===== src/rtl/pc_sequencer_pkg.sv =====
// cpu_pkg: shared types, BHT init value and counter-update helper for the PC sequencer
package cpu_pkg;
   typedef enum logic [1:0] {BOOT, RUN, FLUSH} pcseq_state_t;
   typedef logic [1:0] bht_ctr_t;
   localparam bht_ctr_t BHT_INIT = 2'b01;
   function automatic bht_ctr_t bht_next(input bht_ctr_t c, input logic taken);
      return taken ? ((c == 2'b11) ? c : c + 2'd1) : ((c == 2'b00) ? c : c - 2'd1);
   endfunction
endpackage


===== src/rtl/pc_sequencer_if.sv =====
// pc_sequencer_if: issue-stage and commit-side signals of the PC sequencer
interface pc_sequencer_if;
   logic        queue_full;
   logic        mispredicted;
   logic [31:0] pc_update;
   logic        commit_valid;
   logic        commit_is_branch;
   logic [31:0] commit_pc;
   logic        commit_result;
   logic [31:0] pipe_pc;
   logic        pipe_taken;
   logic        fetch_valid;
   logic        flush;
   logic [31:0] branch_count;
   logic [31:0] mispredict_count;
   modport master (
      output queue_full, mispredicted, pc_update, commit_valid, commit_is_branch, commit_pc, commit_result,
      input  pipe_pc, pipe_taken, fetch_valid, flush, branch_count, mispredict_count
   );
   modport slave (
      input  queue_full, mispredicted, pc_update, commit_valid, commit_is_branch, commit_pc, commit_result,
      output pipe_pc, pipe_taken, fetch_valid, flush, branch_count, mispredict_count
   );
endinterface


===== src/rtl/pc_sequencer_bht.sv =====
// bht: 2-bit saturating branch history table, async read, sync update
module bht
   import cpu_pkg::*;
#(
   parameter int ENTRIES = 64
) (
   input  logic        clk,
   input  logic        reset,
   input  logic [31:0] rd_pc,
   output logic        rd_taken,
   input  logic        wr_en,
   input  logic [31:0] wr_pc,
   input  logic        wr_taken
);
   localparam int IW = $clog2(ENTRIES);
   bht_ctr_t ctr [ENTRIES];
   logic [IW-1:0] rd_idx, wr_idx;
   logic unused_pc_bits;
   assign rd_idx = rd_pc[IW+1:2];
   assign wr_idx = wr_pc[IW+1:2];
   assign unused_pc_bits = ^{rd_pc[31:IW+2], rd_pc[1:0], wr_pc[31:IW+2], wr_pc[1:0]};
   // Read sees the stored value, so a same-cycle update to this index shows next cycle
   assign rd_taken = ctr[rd_idx][1];
   always_ff @(posedge clk) begin
      if (reset) begin
         for (int i = 0; i < ENTRIES; i++) ctr[i] <= BHT_INIT;
      end else if (wr_en) begin
         ctr[wr_idx] <= bht_next(ctr[wr_idx], wr_taken);
      end
   end
endmodule


===== src/rtl/pc_sequencer.sv =====
// pc_sequencer: fetch PC owner with stall, mispredict redirect, timed flush and BHT prediction
module pc_sequencer
   import cpu_pkg::*;
#(
   parameter logic [31:0] RESET_PC     = 32'h0000_0000,
   parameter int          BHT_ENTRIES  = 64,
   parameter int          FLUSH_CYCLES = 2
) (
   input logic          clk,
   input logic          reset,
   pc_sequencer_if.slave sif
);
   localparam int CW = (FLUSH_CYCLES > 1) ? $clog2(FLUSH_CYCLES) : 1;
   pcseq_state_t state;
   logic [CW-1:0] flush_cnt;
   logic br_commit;
   assign br_commit = sif.commit_valid & sif.commit_is_branch;
   assign sif.fetch_valid = (state == RUN) & ~sif.queue_full & ~sif.mispredicted;
   bht #(.ENTRIES(BHT_ENTRIES)) u_bht (
      .clk      (clk),
      .reset    (reset),
      .rd_pc    (sif.pipe_pc),
      .rd_taken (sif.pipe_taken),
      .wr_en    (br_commit),
      .wr_pc    (sif.commit_pc),
      .wr_taken (sif.commit_result)
   );
   always_ff @(posedge clk) begin
      if (reset) begin
         state                <= BOOT;
         sif.pipe_pc          <= RESET_PC;
         sif.flush            <= 1'b0;
         flush_cnt            <= '0;
         sif.branch_count     <= '0;
         sif.mispredict_count <= '0;
      end else begin
         if (br_commit) sif.branch_count <= sif.branch_count + 32'd1;
         case (state)
            BOOT: state <= RUN;
            RUN: begin
               if (sif.mispredicted) begin
                  sif.pipe_pc          <= sif.pc_update;
                  state                <= FLUSH;
                  flush_cnt            <= CW'(FLUSH_CYCLES - 1);
                  sif.flush            <= 1'b1;
                  sif.mispredict_count <= sif.mispredict_count + 32'd1;
               end else if (!sif.queue_full) begin
                  sif.pipe_pc <= sif.pc_update;
               end
            end
            FLUSH: begin
               // flush drops together with the return to RUN, giving exactly FLUSH_CYCLES high cycles
               if (flush_cnt == '0) begin
                  state     <= RUN;
                  sif.flush <= 1'b0;
               end else begin
                  flush_cnt <= flush_cnt - 1'b1;
               end
            end
            default: state <= BOOT;
         endcase
      end
   end
endmodule


===== src/flat_wrapper.sv =====
// flat-port wrapper written by rule: the top's interface ports become plain ports
module pc_sequencer_flat import cpu_pkg::*;
#(
   parameter logic [31:0] RESET_PC     = 32'h0000_0000,
   parameter int          BHT_ENTRIES  = 64,
   parameter int          FLUSH_CYCLES = 2
)
  (clk, reset, sif_queue_full, sif_mispredicted, sif_pc_update, sif_commit_valid, sif_commit_is_branch, sif_commit_pc, sif_commit_result, sif_pipe_pc, sif_pipe_taken, sif_fetch_valid, sif_flush, sif_branch_count, sif_mispredict_count);
  pc_sequencer_if sif_i ();
  input logic clk;
  input logic reset;
  input wire logic [$bits(sif_i.queue_full)-1:0] sif_queue_full;
  input wire logic [$bits(sif_i.mispredicted)-1:0] sif_mispredicted;
  input wire logic [$bits(sif_i.pc_update)-1:0] sif_pc_update;
  input wire logic [$bits(sif_i.commit_valid)-1:0] sif_commit_valid;
  input wire logic [$bits(sif_i.commit_is_branch)-1:0] sif_commit_is_branch;
  input wire logic [$bits(sif_i.commit_pc)-1:0] sif_commit_pc;
  input wire logic [$bits(sif_i.commit_result)-1:0] sif_commit_result;
  output wire logic [$bits(sif_i.pipe_pc)-1:0] sif_pipe_pc;
  output wire logic [$bits(sif_i.pipe_taken)-1:0] sif_pipe_taken;
  output wire logic [$bits(sif_i.fetch_valid)-1:0] sif_fetch_valid;
  output wire logic [$bits(sif_i.flush)-1:0] sif_flush;
  output wire logic [$bits(sif_i.branch_count)-1:0] sif_branch_count;
  output wire logic [$bits(sif_i.mispredict_count)-1:0] sif_mispredict_count;
  assign sif_i.queue_full = sif_queue_full;
  assign sif_i.mispredicted = sif_mispredicted;
  assign sif_i.pc_update = sif_pc_update;
  assign sif_i.commit_valid = sif_commit_valid;
  assign sif_i.commit_is_branch = sif_commit_is_branch;
  assign sif_i.commit_pc = sif_commit_pc;
  assign sif_i.commit_result = sif_commit_result;
  assign sif_pipe_pc = sif_i.pipe_pc;
  assign sif_pipe_taken = sif_i.pipe_taken;
  assign sif_fetch_valid = sif_i.fetch_valid;
  assign sif_flush = sif_i.flush;
  assign sif_branch_count = sif_i.branch_count;
  assign sif_mispredict_count = sif_i.mispredict_count;
  pc_sequencer #(.RESET_PC(RESET_PC), .BHT_ENTRIES(BHT_ENTRIES), .FLUSH_CYCLES(FLUSH_CYCLES)) u_core (.clk(clk), .reset(reset), .sif(sif_i));
endmodule

===== config.mk =====
export PLATFORM = ihp-sg13g2
export DESIGN_NAME = pc_sequencer_flat
export DESIGN_NICKNAME = d
export VERILOG_FILES = /design/src/rtl/pc_sequencer_pkg.sv /design/src/rtl/pc_sequencer_if.sv /design/src/rtl/pc_sequencer_bht.sv /design/src/rtl/pc_sequencer.sv /design/src/flat_wrapper.sv
export SDC_FILE = /design/constraint.sdc
export NUM_CORES = 1
export LEC_CHECK = 0
export ABC_AREA = 1
export BUFFER_PORTS_ARGS = -buffer_cell sg13g2_buf_4
export CAP_MARGIN = 40
export CORE_UTILIZATION = 59
export CTS_BUF_LIST = sg13g2_buf_8
export DETAILED_ROUTE_END_ITERATION = 10
export GPL_TIMING_DRIVEN = 1
export PLACE_DENSITY = 0.84
export SYNTH_ARGS = -nofsm -noshare
export SYNTH_HDL_FRONTEND = slang
export SYNTH_SLANG_ARGS = --single-unit

===== constraint.sdc =====
create_clock -name clk -period 2.2 [get_ports clk]
set_clock_uncertainty 0.15 [all_clocks]
set_input_delay 0.11 -clock clk [delete_from_list [all_inputs] [get_ports clk]]
set_output_delay 0.11 -clock clk [all_outputs]
set_load 0.1 [all_outputs]

==> results_dict.tcl <==
set metrics [dict create \
    cts_buffers 39 \
    io_buffers 143 \
    synth_cells 1435 \
    routed_wl_microns 49800 \
    worst_hold_slack_ns 0.0565 \
    dp.cells 1857 \
    vias_per_cell 5.80 \
    final_cells 1953 \
    clk_path_buf_depth 3 \
    clock.fmax_mhz 479 \
    maxSlewHeadroom_pct 85.4 \
    start_util_pct 60.5 \
    chipHeight_microns 224 \
    grt-ovfl-total 0 \
    dpl_cell_area_sq_mm 0.0254 \
    drt_iter0_drc 863 \
    cp-end-kind "flop" \
    ys_types 31 \
    path_max_fanout 4 \
    io-pin-count 170 \
    via_count 11300 \
    drcViolationCount 0 \
    critical_path_required_ns 2.20 \
    final_design_area_no_fill_sq_mm 0.0272 \
    n_antenna_cell 0 \
    powerDensity_mw_per_mm2 332 \
    drtAntennaViolNets 0 \
    ys_ff_latch 234 \
    tap_cells 0 \
    worstHoldPathType "input pin to flop" \
    htree_levels 3 \
    fillers 1454 \
    firstDrtPassIters 5 \
    core_area_sq_mm 0.0349 \
    outcome "completed" \
    setup_viol 0 \
    drv_cap 0 \
    wl_metal2_microns 26200 \
    final.min_clock_period_ns 2.09 \
    clk_pin_slew_ns 0.03 \
    worstPathArrival_ns 2.08 \
    grt.total_usage_pct 12.9 \
    metal4_length_microns 3890 \
    antenna_found_initial 0 \
    leakagePower_nw 665 \
    gp_congestion 0.550 \
    drv_fanout 0 \
    grt_pass1_wl_microns 76700 \
    syn_area_sq_mm 0.0211 \
    vdd_drop_max_mv 5.36 \
    critPathKind "flop to flop" \
    cts_tree "built" \
    grt_max_degree 9 \
    hold_violations 0 \
    areaGrowthSynthToFinish_pct 28.8 \
    period_share_pct 94.9 \
    synth_top_flop_cell "dfrbpq_1" \
    first_global_vias 11200 \
    cts.sinks 234 \
    num-nets-final 2022 \
    clockRootBuffer "buf_8" \
    dr_wl_metal3_microns 19700 \
    synth-seq-area-share_pct 54.2 \
    hpwl_microns 36100 \
    drv_slew 0 \
    wl_per_cell_microns 25.5 \
    die-area_sq_mm 0.0503 \
    insertion_delay_ns 0.28 \
    syn_avg_cell_area_sq_um 14.7 \
    tightest_slew_ns 0.365 \
    yosys_warnings 1 \
    layout-drive-gt1-share_pct 13.0 \
    die_w_microns 224 \
    fp-row-count 49 \
    startpoint_type "flop" \
]
==> state kept, by name, indices dropped and copies added, names as in the netlist, named ones only <==
| name | flops |
|---|---|
| u_core.flush_cnt | 1 |
| u_core.sif.mispredict_count | 32 |
| u_core.u_bht.ctr | 128 |
| u_core.sif.branch_count | 32 |
| u_core.state | 2 |
| u_core.sif.flush | 1 |
| u_core.sif.pipe_pc | 32 |
==> synthesized netlist by cell type (all sizes together) (2+ instances only) <==
cell	n	share of area, %
a21o	13	0.78
a21oi	71	3.0
a221oi	3	0.21
a22oi	128	6.6
and2	19	0.82
buf	60	2.2
dfrbpq	234	54
inv	251	6.5
mux2	3	0.26
nand2	140	4.8
nand2b	9	0.39
nand3	35	1.5
nand3b	2	0.12
nand4	18	0.93
nor2	234	8.1
nor2b	28	1.2
nor3	77	3.5
nor4	6	0.36
o21ai	100	4.3
==> critical path, stage by stage (launching register included) <==
cell      delay (ns)
dfrbpq_2        0.20
nand2_2         0.08
nor2_2          0.08
nand2_2         0.08
nor3_2          0.16
nand2_2         0.11
nor4_2          0.18
nand2_1         0.10
nor2b_2         0.09
nand2_2         0.09
nor3_2          0.10
nand2_1         0.06
inv_1           0.08
nand2_2         0.08
nor2_2          0.10
buf_1           0.09
nor2_1          0.03
nor3_1          0.09
==> report_power, final <==
part	switching, mW	internal (mW)
sequential	0.0412	5.68
combinational	0.588	0.283
clock	1.08	1.38
total	1.71	7.34
==> cell type report <==
type | count | area, sq um | area share, %
multi-input cells | 889 | 7900 | 29.0
clock buffers | 41 | 967 | 3.55
clock inverters | 2 | 16.3 | 0.0600
repair buffers | 302 | 3800 | 14.0
tie cells | 234 | 1700 | 6.24
inverters | 251 | 1380 | 5.05
flip-flops and latches | 234 | 11500 | 42.1
==> final timing paths <==
path | slack [ns] | start | depth (start not counted) | end
min | 0.06 | sif_commit_valid | 7 | u_core.sif.branch_count[3]$_SDFFE_PP0P_
max reg2reg | 0.11 | u_core.sif.branch_count[1]$_SDFFE_PP0P_ | 17 | u_core.sif.branch_count[26]$_SDFFE_PP0P_
min reg2reg | 0.15 | u_core.u_bht.ctr[17][1]$_SDFFCE_PN0P_ | 2 | u_core.u_bht.ctr[17][1]$_SDFFCE_PN0P_
max | 0.11 | u_core.sif.branch_count[1]$_SDFFE_PP0P_ | 17 | u_core.sif.branch_count[26]$_SDFFE_PP0P_
==> what timing repair did <==
action                                  4_1_cts  5_1_grt
resized for setup                             1       13
setup buffers                                 0       14
endpoints found under the hold margin        48        0
endpoints found under the setup margin        1       18
hold buffers                                 39        0
pin swaps                                     0        9
==> routing by layer <==
metal / global-route usage (%) / part of all wire (%) / vias to the layer above
Metal2: 33.6 / 53 / 5143
Metal3: 18.3 / 40 / 505
Metal4: 1.37 / 7.8 / 3
Metal5: 0 / 0.018 / -
Metal1: - / - / 5682
==> cells by family (layout without fill, tap and decap cells) <==
| group | Yosys count | in the layout | synth area share [%] |
|---|---|---|---|
| AND/OR/NAND/NOR | 571 | 571 | 21.9 |
| buffers and inverters | 311 | 596 | 8.67 |
| AO/OA/AOI/OAI | 315 | 315 | 14.9 |
| flip-flops | 234 | 234 | 54.2 |
| other | 1 | 234 | 0.0343 |
| multiplexers | 3 | 3 | 0.257 |
==> metrics by stage <==
stage	setup slack (ns)	util (%)	total power [mW]	setup TNS, ns
4_1_cts	0.0111	77.5	9.01	0
3_3_place_gp	0.102	72.8	6.55	0
2_1_floorplan	0.00481	-	6.26	0
5_1_grt	-0.0633	77.9	9.26	-0.161
3_5_place_dp	0.0133	72.8	6.56	0
6_report	0.111	77.9	9.05	0
==> cells in the final DEF (no fill, tap or decap), types with 69 or more instances in the layout <==
| cell type | Yosys | layout |
|---|---|---|
| buf_4 | 1 | 147 |
| a22oi_1 | 128 | 128 |
| dfrbpq_1 | 234 | 229 |
| o21ai_1 | 100 | 100 |
| nand2_1 | 138 | 132 |
| nor2_1 | 233 | 231 |
| nor3_1 | 70 | 69 |
| inv_1 | 249 | 249 |
| tiehi | 1 | 234 |
| buf_1 | 58 | 84 |
| a21oi_1 | 71 | 71 |
Power figures use the tool's default switching activity.
